<file path="src/rtl/iosc_skin.sv">
// Skin-side register block for the core IO shell: timer, interrupt pending/mask, software interrupt, scratch and ID.
// Optional build macro IOSC_SKIN_PRESCALE_EN adds an 8-bit timer prescaler (PRESC register at offset 0x20).
`ifndef DATA_WIDTH
`define DATA_WIDTH 32
`endif

module iosc_skin #(
  parameter logic [`DATA_WIDTH-1:0] BASE_ADDR = 32'h0000_1000,
  parameter logic [`DATA_WIDTH-1:0] ID_VALUE  = 32'h1050_0001
) (
  input  logic                   clk,
  input  logic                   rst_n,
  input  logic                   i_oen,
  input  logic                   i_ien,
  input  logic [`DATA_WIDTH-1:0] i_addr,
  input  logic [`DATA_WIDTH-1:0] i_data,
  output logic [`DATA_WIDTH-1:0] o_data,
  output logic [`DATA_WIDTH-1:0] o_interrupt
);

  localparam int W = `DATA_WIDTH;

  localparam logic [3:0] IDX_CTRL    = 4'h0;
  localparam logic [3:0] IDX_LOAD    = 4'h1;
  localparam logic [3:0] IDX_COUNT   = 4'h2;
  localparam logic [3:0] IDX_PEND    = 4'h3;
  localparam logic [3:0] IDX_MASK    = 4'h4;
  localparam logic [3:0] IDX_SWI     = 4'h5;
  localparam logic [3:0] IDX_SCRATCH = 4'h6;
  localparam logic [3:0] IDX_ID      = 4'h7;
  localparam logic [3:0] IDX_PRESC   = 4'h8;

  logic         sel;
  logic         wr;
  logic         rd;
  logic [3:0]   idx;
  logic         wr_ctrl;
  logic         wr_count;

  logic         ctrl_en;
  logic         ctrl_reload;
  logic [W-1:0] load_q;
  logic [W-1:0] count_q;
  logic [1:0]   pend_q;
  logic [1:0]   mask_q;
  logic [W-1:0] scratch_q;

  logic         tick;
  logic         expire;
  logic         swi_set;
  logic [W-1:0] rdata;

  logic         unused_addr;

  assign sel      = (i_addr[W-1:8] == BASE_ADDR[W-1:8]);
  assign wr       = i_oen & sel;
  assign rd       = i_ien & sel;
  assign idx      = i_addr[5:2];
  assign wr_ctrl  = wr && (idx == IDX_CTRL);
  assign wr_count = wr && (idx == IDX_COUNT);

  assign unused_addr = &{1'b0, i_addr[7:6], i_addr[1:0]};

`ifdef IOSC_SKIN_PRESCALE_EN
  logic [7:0] presc_q;
  logic [7:0] psc_cnt;

  // Tick fires on the cycle the prescaler reaches PRESC, giving one tick every PRESC+1 cycles.
  assign tick = ctrl_en && (psc_cnt == presc_q);

  always_ff @(posedge clk or negedge rst_n) begin
    if (!rst_n) begin
      presc_q <= '0;
      psc_cnt <= '0;
    end else begin
      if (wr && (idx == IDX_PRESC))
        presc_q <= i_data[7:0];
      if (!ctrl_en || wr_ctrl || wr_count || (psc_cnt == presc_q))
        psc_cnt <= '0;
      else
        psc_cnt <= psc_cnt + 8'd1;
    end
  end
`else
  assign tick = ctrl_en;
`endif

  assign expire  = tick && (count_q == '0);
  assign swi_set = wr && (idx == IDX_SWI) && i_data[0];

  always_ff @(posedge clk or negedge rst_n) begin
    if (!rst_n) begin
      ctrl_en     <= 1'b0;
      ctrl_reload <= 1'b0;
      load_q      <= '0;
      count_q     <= '0;
      mask_q      <= '0;
      scratch_q   <= '0;
    end else begin
      // Bus writes take priority over the timer's own updates to CTRL and COUNT.
      if (wr_ctrl) begin
        ctrl_en     <= i_data[0];
        ctrl_reload <= i_data[1];
      end else if (expire && !ctrl_reload) begin
        ctrl_en <= 1'b0;
      end

      if (wr_count)
        count_q <= i_data;
      else if (tick && (count_q != '0))
        count_q <= count_q - 1'b1;
      else if (expire && ctrl_reload)
        count_q <= load_q;

      if (wr && (idx == IDX_LOAD))
        load_q <= i_data;
      if (wr && (idx == IDX_MASK))
        mask_q <= i_data[1:0];
      if (wr && (idx == IDX_SCRATCH))
        scratch_q <= i_data;
    end
  end

  // Set events beat a same-cycle write-1-to-clear on the same bit.
  always_ff @(posedge clk or negedge rst_n) begin
    if (!rst_n) begin
      pend_q <= '0;
    end else begin
      if (expire)
        pend_q[0] <= 1'b1;
      else if (wr && (idx == IDX_PEND) && i_data[0])
        pend_q[0] <= 1'b0;

      if (swi_set)
        pend_q[1] <= 1'b1;
      else if (wr && (idx == IDX_PEND) && i_data[1])
        pend_q[1] <= 1'b0;
    end
  end

  always_comb begin
    rdata = '0;
    case (idx)
      IDX_CTRL:    rdata[1:0] = {ctrl_reload, ctrl_en};
      IDX_LOAD:    rdata = load_q;
      IDX_COUNT:   rdata = count_q;
      IDX_PEND:    rdata[1:0] = pend_q;
      IDX_MASK:    rdata[1:0] = mask_q;
      IDX_SCRATCH: rdata = scratch_q;
      IDX_ID:      rdata = ID_VALUE;
`ifdef IOSC_SKIN_PRESCALE_EN
      IDX_PRESC:   rdata[7:0] = presc_q;
`endif
      default:     rdata = '0;
    endcase
  end

  always_ff @(posedge clk or negedge rst_n) begin
    if (!rst_n) begin
      o_data      <= '0;
      o_interrupt <= '0;
    end else begin
      if (rd)
        o_data <= rdata;
      o_interrupt <= {{(W-2){1'b0}}, pend_q & mask_q};
    end
  end

endmodule

</file>
<file path="config.mk">
export PLATFORM = asap7
export DESIGN_NAME = iosc_skin
export DESIGN_NICKNAME = d
export VERILOG_FILES = /design/src/rtl/iosc_skin.sv
export SDC_FILE = /design/constraint.sdc
export NUM_CORES = 1
export LEC_CHECK = 0
export ABC_AREA = 1
export BUFFER_PORTS_ARGS = -buffer_cell BUFx2_ASAP7_75t_R
export CAP_MARGIN = 5
export CORE_ASPECT_RATIO = 1.4
export CORE_MARGIN = 1
export CORE_UTILIZATION = 25
export CORNER = TC
export CTS_CLUSTER_DIAMETER = 10
export DETAILED_ROUTE_END_ITERATION = 10
export GPL_TIMING_DRIVEN = 0
export PLACE_DENSITY = 0.49
export SLEW_MARGIN = 20
export SYNTH_ARGS = -nofsm -noshare
export SYNTH_HDL_FRONTEND = slang
export SYNTH_SLANG_ARGS = --single-unit
</file>
<file path="constraint.sdc">
# times in ps, capacitances in fF
create_clock -name clk -period 610 [get_ports clk]
set_input_delay 30.5 -clock clk [delete_from_list [all_inputs] [get_ports clk]]
set_output_delay 30.5 -clock clk [all_outputs]
set_load 2 [all_outputs]
</file>
Word-level counts from Yosys, hierarchy flattened

Cells that the tools add are included.

Mux-type cells: 11
Bitwise gates (word level): 3
Reductions and logical operators: 22
Eq/ne operators: 8
$add $sub $neg: 1

Operator list:

| operator                | count |
|---|---|
| $pmux W30 S4            | 1 |
| $mux W32                | 3 |
| $logic_not A32 Y1       | 1 |
| $reduce_bool A32 Y1     | 1 |
| $sub A32 B1 Y32 const B | 1 |
| $eq A24 B5 Y1 const B   | 1 |
| $eq A4 B3 Y1 const B    | 4 |
| $logic_and A1 B1 Y1     | 14 |
| $pmux W2 S7             | 1 |
| $eq A4 B2 Y1 const B    | 2 |
| $mux W1                 | 6 |
| $reduce_bool A2 Y1      | 3 |
| $eq A4 B1 Y1 const B    | 1 |
| $logic_not A4 Y1        | 1 |
| $reduce_bool A3 Y1      | 1 |
| $and A1 B1 Y1           | 2 |
| $and A2 B2 Y2           | 1 |
| $logic_not A1 Y1        | 1 |

Output and inout bits: 64
Bits in registers: 136
Input port bits: 68
Word-level logic and storage cells: 55

Logic depth before layout (Yosys ltp)

Gate-level depths: netlist (run 1).

Word-level depth: 6
Gate-level depth with buffers: 12
Mapped depth without buffers: 11

Least setup slack after synthesis (run 1)

OpenSTA, ideal clock, no wires.

Kind: register -> register
Start point: register count_q[4]
End point: register count_q[26]
Path slack: 244.4 ps
Cell stages (with the launch flop): 12
Library setup time: 25.4 ps
Path buffers: 2
Period minus slack after synthesis: 365.6 ps
Data required time: 584.6 ps
Arrival time: 340.2 ps
Cell sequence: DFFASRHQNx1 > NAND2x1 > NOR2x1 > NAND2x2 > NOR2x2 > NAND2x2 > OAI21x1 > BUFx2 > BUFx3 > AOI21x1 > NOR3x1 > OAI21x1

Word-level cells in the longest chain between the ends: 4
Elaborated cells between the ends (all ways): 9

Ends and longest elaborated chain:

| what                                                    | line | RTL |
|---|---|---|
| start: declaration                                      | 43   | `logic [W-1:0] count_q;` |
| start signal: assignment                                | 109  | `count_q <= i_data;` |
| start signal: assignment                                | 111  | `count_q <= count_q - 1'b1;` |
| start signal: assignment                                | 113  | `count_q <= load_q;` |
| branches (longest 4 deep; another with $sub A32 B1 Y32) | -    |  |

Several ways; the timed one is not identified.
A chain may end at the register's enable or synchronous reset.

Final worst setup path (run 1)

Start point: register count_q[0]
End point: register count_q[5]

The elaborated chain is that of the path after synthesis.

==> impl_results.md, run 1 <==
* M2 WL at 1450 um
* XOR/XNOR share of the synthesized area at 2.82%
* Worst Path Buf+Inv at 1
* Worst path top cell family by delay: simple AND/OR/NAND/NOR gates
* Max clock buf depth at 2
* Clock transition at path regs at 13 ps
* Routability cong. at 0.593
* Yosys warning count at 1
* Crit-path cells: NAND2x2, NOR2x1, NAND2x2, NOR2x2, NAND3x1, NOR3x1, NOR2x2, BUFx3, NAND2x1, OAI21x1
* Global-route wire length before repair at 5580 um
* Outcome: completed
* Setup-failing EPs final at 0
* Reg area at 51.6 um2
* Simple-Gate Fraction of Synth Area at 25.1%
* Hold path depth at 4
* Nets at 1,408
* Sequential-to-total area share from yosys stat at 39.4%
* DR iter-0 viols at 139
* Post-cts resize count at 0
* Filler Cells Inserted at 2,680
* Post-synth top area cell: DFFASRHQNx1
* Antenna diodes at 0
* Syn Area/Cell at 0.132 um2
* DRT Pass-1 Iters at 4
* Die Y at 29.1 um
* Final Critical Period at 435 ps
* Largest family of logic cells by synthesized area: simple AND/OR/NAND/NOR gates
* Num ports at 132
* Placed inst area at 152 um2
* Hold_ws at 3.84 ps
* Core Area at 521 um2
* DR vias at 9,944
* Fin. Hold Viols at 0
* Post-synthesis adder-cell area fraction at 0%
* Setup TNS at 0 ps
* Worst-Skew Late Latency at 84 ps
* IO buf count at 96
* Slowest CP cell: DFFASRHQNx1
* Worst setup margin at 175 ps
* Die area at 621 um2
* Hold endpoint: mask_q[0]
* Final ANT Viol Nets at 0
* Yosys top cell area share at 39.4%
* TritonCTS Buffers at 17
* Least-Margin Pin Slew at 200 ps
* Tot GR Track Use at 7.42%
* Pre-CTS WS at 181 ps
* R2R Path End: count_q[5]
* Share of cells above drive strength 1 at 32.5%
* Post-Syn Instances at 991
* Crit path kind: reg2reg
* Most common flop cell mapped by yosys: DFFASRHQNx1
* Fin crit share at 71.2%
* H-tree depth at 4
* Clk sinks at 136
* Area delta synth->final at 25.2%
* WP data required at 667 ps
* Register-to-Register Setup Slack at 175 ps
* Die Width at 21.3 um
* Crit path capture type: register
* Vias in the first global route at 9,417
* Max incr delay on CP at 85 ps
* Layout Skew at 10.4 ps
* M4 WL at 237 um
* Fmax at 2300 MHz
* Maximum vdd drop at 0.00257 V
* Global route total overflow at 0
* Root buffer cell: BUFx8
* Area of the multi-input gates at 68.4 um2
* Unrepaired setup endpoints after global routing: no
* Mapped Area at 131 um2
* Count leader, synth: NAND2x1
* CP Launch Type: register
* Post-synth top cells: 168 x NAND2x1, 136 x DFFASRHQNx1, 123 x NOR2x1, 121 x INVx1, 100 x OA21x2
* Post-DR wirelength/cell at 2.43 um
* HP Start: i_data[0]
* Hold Path Class: in2reg
* Crit path DAT at 491 ps
* Final instance area at 164 um2
* Max_slew headroom at 37.6%
* Compound-Gate Fraction of Synth Area at 24.2%
* Routed vias/inst at 6.40
* Worst reg2reg path depth at 10
* Power per standard cell area at 3740 nW/um2
* FF-to-FF Start: count_q[0]
* Flops & latches, synth at 136
* Largest net degree at the start of global routing at 50
* Asr flop ratio synth at 100%
* Max-Cap Viols at 0
* Power Total at 613 uW
* Post-synth cell types at 31
* TritonCTS clock tree: done
* Pins over their slew limit at 0
* Initial Utilization at 25.2%
* CP Max Fanout at 10
* Routed WL at 3770 um
* Routed wl M3 at 2000 um
* Rows at 100
* Synth area leaders: DFFASRHQNx1 39%, NAND2x1 11%, NOR2x1 8.2%
* DRC Markers at 0
* Lkg Pwr at 147 nW
* DP Wirelength at 2790 um
-- where the power goes --
part	total, mW	internal (mW)	leakage, nW	switching, mW
Sequential	0.203	0.202	25.6	0.0000278
Clock	0.354	0.224	10.7	0.130
Combinational	0.0559	0.0235	111	0.0322
Total	0.613	0.450	147	0.162
-- logic make-up after synthesis --
group                  count (synthesis)
AO/OA/AOI/OAI                        275
XOR/XNOR                              23
buffers and inverters                198
flip-flops                           136
other                                  2
AND/OR/NAND/NOR                      357
-- sequential cells by signal (all words and copies together) (netlist names) --
signal       flops
pend_q           2
mask_q           2
load_q          32
o_interrupt      2
count_q         32
o_data          32
ctrl_en          1
scratch_q       32
ctrl_reload      1
-- timing repair --
action | CTS | global route
hold buffers | 68 | 0
hold endpoints to repair | 144 | 0
setup buffers | 0 | 0
-- cell type report --
type | count | area share (%)
Inverter | 121 | 3.23
Tap cell | 200 | 3.56
Tie cell | 166 | 4.43
Buffer | 77 | 3.49
Clock buffer | 23 | 3.87
Clock inverter | 9 | 0.453
Timing Repair Buffer | 166 | 7.85
Sequential cell | 136 | 31.4
Multi-Input combinational cell | 655 | 41.7
-- per-stage QoR --
step                instances  util (%)
floorplan                1155         -
global placement         1451      29.0
detailed placement       1453      29.2
CTS                      1553      31.5
global route             1553      31.5
finish                   1553      31.5
-- worst max path at each step --
stage / to / startpoint / depth (start not counted)
floorplan: count_q[26] / count_q[4] / 11
global placement: count_q[5] / count_q[0] / 10
detailed placement: count_q[5] / count_q[0] / 10
CTS: count_q[5] / count_q[0] / 10
global route: count_q[6] / count_q[0] / 11
finish: count_q[5] / count_q[0] / 10
-- tightest hold or removal path, delay by kind of cell --
kind | cells | cell delay (ps)
compound gates | 1 | 8
simple gates | 1 | 17
buf+inv | 2 | 41
-- placed cells by master, fill, tap and decap left out, types with 2 or more instances in the layout --
| master | instances |
|---|---|
| DFFASRHQNx1 | 136 |
| AND4x1 | 2 |
| NOR3x1 | 5 |
| AOI21x1 | 22 |
| AO21x1 | 44 |
| OA21x2 | 100 |
| AO221x1 | 2 |
| NAND2x2 | 6 |
| TIEHIx1 | 136 |
| INVx1 | 121 |
| AOI211x1 | 19 |
| AND2x2 | 21 |
| BUFx3 | 5 |
| BUFx10 | 3 |
| BUFx8 | 3 |
| AOI22x1 | 7 |
| OA22x2 | 12 |
| BUFx2 | 235 |
| XOR2x2 | 22 |
| NOR2x1 | 123 |
| NAND3x1 | 11 |
| BUFx24 | 2 |
| BUFx16f | 16 |
| NOR2x2 | 2 |
| OR3x1 | 9 |
| NAND2x1 | 168 |
| AND3x1 | 9 |
| INVx3 | 5 |
| TIELOx1 | 30 |
| INVx4 | 3 |
| AO32x1 | 6 |
| OAI22x1 | 24 |
| OAI21x1 | 38 |
-- routing by layer --
layer / share of wire, % / vias up / GRT usage [%]
M1: - / 3710 / -
M2: 38 / 5744 / 15.9
M3: 53 / 423 / 16.4
M4: 6.3 / 67 / 1.83
M5: 2.2 / 0 / 1.76
M6: 0 / 0 / 0
M7: 0 / - / 0
Note: power is estimated with default switching activity, not from simulation.
==> run 2: changes to the inputs <==
- PLACE_DENSITY: 0.49 -> 0.5
- clock period: 610 -> 360 ps (I/O delays scaled with it)
==> run 2 against run 1 <==
Die area did not move. Count of clock-buffer cells in the layout is 6 higher. Non-clock buffer count grew 89. Sequential share of layout area fell by 1.6 points. Critical path depth fell by 1. Largest power group unchanged.
==> impl_results.md, run 2 (same netlist as run 1, synthesis figures left out) <==
* Outcome: completed
* Routability cong. at 0.589 (-0.69%)
* Setup-failing EPs final at 0 (unchanged)
* Crit path DAT at 411 ps (-80 ps)
* M2 WL at 1460 um (+0.97%)
* Die Width at 21.3 um (unchanged)
* HP Start: i_data[14]
* IO buf count at 96 (unchanged)
* Most frequent cells in the layout: 285 x BUFx2, 159 x NAND2x1, 136 x DFFASRHQNx1, 136 x TIEHIx1
* Fin. Hold Viols at 0 (unchanged)
* Placed insts at 1,453 (unchanged)
* Setup TNS at 0 ps (unchanged)
* Nets at 1,497 (+6.3%)
* FF-to-FF Start: count_q[0]
* TritonCTS Buffers at 17 (unchanged)
* Max-Cap Viols at 0 (unchanged)
* Worst-Skew Late Latency at 81 ps (-4 ps)
* M4 WL at 251 um (+5.9%)
* TritonCTS clock tree: done
* WP data required at 417 ps (-250 ps)
* Power per standard cell area at 6160 nW/um2 (+65%)
* Global-route wire length before repair at 5630 um (+0.97%)
* Vias in the first global route at 9,636 (+2.3%)
* Final ANT Viol Nets at 0 (unchanged)
* Hold path depth at 4 (unchanged)
* Register-to-Register Setup Slack at 5 ps (-170 ps)
* H-tree depth at 4 (unchanged)
* Antenna diodes at 0 (unchanged)
* Power Total at 1.06 mW (+74%)
* Core Area at 521 um2 (unchanged)
* Global route total overflow at 0 (unchanged)
* Worst reg2reg path depth at 9 (-1)
* Tot GR Track Use at 7.44% (+0.026 points)
* Clock transition at path regs at 13 ps (about the same)
* Least-Margin Pin Slew at 156 ps (-43.6 ps)
* Routed vias/inst at 6.26 (-2.3%)
* Final Critical Period at 355 ps (-80.0 ps)
* Crit path capture type: register
* DP Wirelength at 2760 um (-1.1%)
* Routed wl M3 at 1980 um (-1.0%)
* Fin crit share at 98.5% (+27 points)
* Maximum vdd drop at 0.00404 V (+57%)
* Worst setup margin at 5.43 ps (-170 ps)
* DRT Pass-1 Iters at 3 (-1)
* Rows at 100 (unchanged)
* DR iter-0 viols at 174 (+25%)
* R2R Path End: count_q[15]
* Initial Utilization at 25.2% (unchanged)
* Hold Path Class: in2reg
* Hold_ws at 2.69 ps (-1.15 ps)
* CP Launch Type: register
* Die Y at 29.1 um (unchanged)
* Crit path kind: reg2reg
* CP Max Fanout at 10 (unchanged)
* Lkg Pwr at 164 nW (+11%)
* DR vias at 10,274 (+3.3%)
* Hold endpoint: scratch_q[14]
* Max clock buf depth at 2 (unchanged)
* Pins over their slew limit at 0 (unchanged)
* Root buffer cell: BUFx8
* Routed WL at 3810 um (+0.90%)
* Die area at 621 um2 (unchanged)
* Layout Skew at 6.43 ps (-3.93 ps)
* Clk sinks at 136 (unchanged)
* Num ports at 132 (unchanged)
* Most common cell after layout, fill and taps aside: BUFx2
* Max_slew headroom at 51.2% (+14 points)
* Largest net degree at the start of global routing at 54 (+8.0%)
* Share of cells above drive strength 1 at 37.7% (+5.2 points)
* DRC Markers at 0 (unchanged)
* Post-DR wirelength/cell at 2.32 um (-4.6%)
* Area delta synth->final at 31.9%
* Pre-CTS WS at -70.9 ps (-252 ps)
* Fmax at 2820 MHz (+23%)
* Unrepaired setup endpoints after global routing: yes
* Fin cells at 1,642 (+5.7%)
==> run 2: how the worst max path moves through the flow <==
| stage | to | startpoint | cells after the start |
|---|---|---|---|
| CTS | count_q[8] | count_q[7] | 11 |
| global placement | count_q[5] | count_q[0] | 10 |
| finish | count_q[15] | count_q[0] | 9 |
| floorplan | count_q[26] | count_q[0] | 11 |
| global route | count_q[6] | count_q[4] | 12 |
| detailed placement | count_q[1] | count_q[0] | 10 |
==> run 2: metal layers <==
layer / global-route usage (%) / share of wire, % / vias up
M4: 1.88 / 6.6 / 73
M3: 15.9 / 52 / 473
M6: 0 / 0 / 0
M7: 0 / 0 / -
M1: - / - / 3888
M2: 16.2 / 38 / 5840
M5: 2.14 / 2.8 / 0
==> run 2: where the power goes <==
group          internal [mW]  total [mW]  switching (mW)
sequential             0.343       0.343       0.0000277
clock                  0.409       0.622           0.213
combinational         0.0437      0.0992          0.0554
total                  0.796        1.06           0.268
==> run 2: worst max-delay path, stage by stage, from the launching register on <==
cell	delay [ps]
DFFASRHQNx1	71
NAND2x2	25
NOR2x2	20
NAND2x2	21
NOR2x2	22
NAND3x1	30
NOR3x1	34
BUFx2	49
OR3x1	40
OAI21x1	9
==> run 2: final cells by class <==
cell class              count  area (um2)
fillers                  2634         348
multi-input cells         655        69.1
flip-flops and latches    136        51.6
repair buffers            256        20.1
tie cells                 166        7.26
clock buffers              29        7.07
plain buffers              76        6.28
well taps                 200        5.83
inverters                 121        5.32
clock inverters             3       0.262
==> run 2: timing repair <==
item | CTS | global route
setup endpoints to repair | 32 | 31
gates cloned | 0 | 1
hold endpoints to repair | 136 | 0
resized for setup | 11 | 22
setup buffers | 22 | 15
hold buffers | 120 | 0
pin swaps | 8 | 17
==> run 2: metrics by stage <==
step | utilization (%) | cell area, um2
after floorplan | - | 138
after global placement | 29.0 | 151
after detailed placement | 29.2 | 152
after CTS | 32.7 | 170
after global routing | 33.2 | 173
final | 33.2 | 173
==> run 3: changes to the inputs <==
- MAX_ROUTING_LAYER: not set -> M5
==> run 3 against run 2 <==
Critical endpoint is now count_q[6]. Utilization barely moved. Clock power is essentially flat. Global-route usage grew 2.3 points. Non-clock buffer count rose by 1. Combinational power is essentially flat. Total power hardly changed. Final area barely moved.
==> impl_results.md, run 3 (same netlist as run 1, synthesis figures left out) <==
* Most common cell after layout, fill and taps aside: BUFx2
* Clock transition at path regs at 12 ps (about the same)
* Crit path kind: reg2reg
* Lkg Pwr at 164 nW (about the same)
* CP Max Fanout at 5 (-5)
* Max incr delay on CP at 70 ps (about the same)
* Area delta synth->final at 32.0% (about the same)
* Layout Skew at 5.78 ps (-0.653 ps)
* Max_slew headroom at 51.9% (+0.69 points)
* Root buffer cell: BUFx8
* Initial Utilization at 25.2% (unchanged)
* Setup-failing EPs final at 0 (unchanged)
* Max clock buf depth at 2 (unchanged)
* DRC Markers at 0 (unchanged)
* M2 WL at 1500 um (+2.3%)
* M4 WL at 219 um (-13%)
* Worst path top cell family by delay: simple AND/OR/NAND/NOR gates
* Power Total at 1.06 mW (about the same)
* Worst Path Buf+Inv at 2 (+1)
* Filler Cells Inserted at 2,633 (-0.038%)
* Final instance area at 173 um2 (about the same)
* Routed vias/inst at 6.23 (-0.37%)
* Final ANT Viol Nets at 0 (unchanged)
* Slowest CP cell: DFFASRHQNx1
* Fmax at 2810 MHz (-0.29%)
* CP Launch Type: register
* TritonCTS clock tree: done
* Crit path capture type: register
* H-tree depth at 4 (unchanged)
* DR vias at 10,242 (-0.31%)
* Max-Cap Viols at 0 (unchanged)
* Least-Margin Pin Slew at 154 ps (-2.20 ps)
* TritonCTS Buffers at 17 (unchanged)
* Most frequent cells in the layout: 286 x BUFx2, 159 x NAND2x1, 136 x DFFASRHQNx1, 136 x TIEHIx1
* Unrepaired setup endpoints after global routing: yes
* Rows at 100 (unchanged)
* Antenna diodes at 0 (unchanged)
* Die area at 621 um2 (unchanged)
* Final Critical Period at 356 ps (+1.03 ps)
* Fin. Hold Viols at 0 (unchanged)
* Num ports at 132 (unchanged)
* Tot GR Track Use at 9.70% (+2.3 points)
* Post-DR wirelength/cell at 2.31 um (-0.17%)
* Die Width at 21.3 um (unchanged)
* IO buf count at 96 (unchanged)
* Core Area at 521 um2 (unchanged)
* Routed WL at 3800 um (-0.11%)
* Maximum vdd drop at 0.00403 V (-0.29%)
* Worst-Skew Late Latency at 80 ps (about the same)
* Pins over their slew limit at 0 (unchanged)
* Crit-path cells: NAND2x1, NOR2x1, NAND2x1, NOR2x2, NAND2x2, OAI21x1, OAI21x1, NOR2x2, BUFx6f, BUFx12f, NAND2x1, OAI21x1
* DR iter-0 viols at 160 (-8.0%)
* Outcome: completed
* Fin cells at 1,643 (+0.061%)
* Fin crit share at 98.8% (+0.29 points)
* Crit path DAT at 426 ps (+15 ps)
* Vias in the first global route at 9,593 (-0.45%)
* Nets at 1,498 (+0.067%)
* Global route total overflow at 0 (unchanged)
* Routed wl M3 at 1990 um (+0.61%)
* Placed insts at 1,453 (unchanged)
* Hold Path Class: in2reg
* DRT Pass-1 Iters at 4 (+1)
* Routability cong. at 0.656 (+11%)
* WP data required at 430 ps (+13 ps)
* Setup TNS at 0 ps (unchanged)
* Share of cells above drive strength 1 at 37.8% (+0.043 points)
* Largest net degree at the start of global routing at 54 (unchanged)
* DP Wirelength at 2760 um (unchanged)
* Placed inst area at 152 um2 (unchanged)
* Clk sinks at 136 (unchanged)
* Power per standard cell area at 6150 nW/um2 (-0.11%)
* Post-layout util at 33.2% (about the same)
* Global-route wire length before repair at 5630 um (about the same)
* Die Y at 29.1 um (unchanged)
[run 3: power by group]
| part | internal, mW | switching, mW |
|---|---|---|
| Combinational | 0.0437 | 0.0552 |
| Sequential | 0.343 | 0.0000282 |
| Clock | 0.409 | 0.212 |
| Total | 0.796 | 0.268 |
[run 3: routing by layer]
| layer | up-vias | global-route usage [%] | part of all wire, % |
|---|---|---|---|
| M7 | - | - | 0 |
| M6 | 0 | - | 0 |
| M5 | 0 | 1.92 | 2.3 |
| M4 | 68 | 1.58 | 5.8 |
| M3 | 433 | 16.1 | 52 |
| M2 | 5851 | 16.5 | 39 |
| M1 | 3890 | - | - |
[run 3: repair_timing]
action                                  CTS  global route
hold buffers                            121             0
cloned                                    0             1
setup buffers                            22            15
endpoints found under the setup margin   32            31
gates resized for setup                  11            22
hold endpoints to repair                136             0
pin swaps                                 8            17
[run 3: final timing paths]
check | start | end | slack, ps | depth (start not counted)
max in group asynchronous | rst_n | o_data[16] | 277 | 5
worst min-delay path | i_data[17] | scratch_q[17] | 3 | 4
worst max register to register | count_q[10] | count_q[6] | 4 | 12
worst min register to register | pend_q[1] | o_interrupt[1] | 53 | 1
min in group asynchronous | rst_n | load_q[23] | 9 | 5
worst max-delay path | count_q[10] | count_q[6] | 4 | 12
[run 3: layout make-up]
type | count | area [um2] | area share [%]
flip-flops and latches | 136 | 51.6 | 29.8
inverters | 121 | 5.32 | 3.08
multi-input cells | 655 | 69.1 | 40.0
plain buffers | 76 | 6.28 | 3.63
tie cells | 166 | 7.26 | 4.20
repair buffers | 257 | 20.2 | 11.7
clock inverters | 3 | 0.262 | 0.152
well taps | 200 | 5.83 | 3.37
clock buffers | 29 | 7.07 | 4.09
[run 3: worst register-to-register path: cells and delay by family, from the launching register on]
kind	cells	stage delay (ps)
simple gates	7	166
flops	1	70
buf+inv	2	48
compound gates	3	63
[run 3: per-stage QoR]
| step | worst slack [ps] | hold slack, ps |
|---|---|---|
| 3_5_place_dp | -71.1 | 33.5 |
| 4_1_cts | 0.0438 | 0.162 |
| 2_1_floorplan | 2.90 | -3.16 |
| 5_1_grt | -6.67 | 0.457 |
| 6_report | 4.40 | 3.18 |
| 3_3_place_gp | -69.2 | 48.8 |
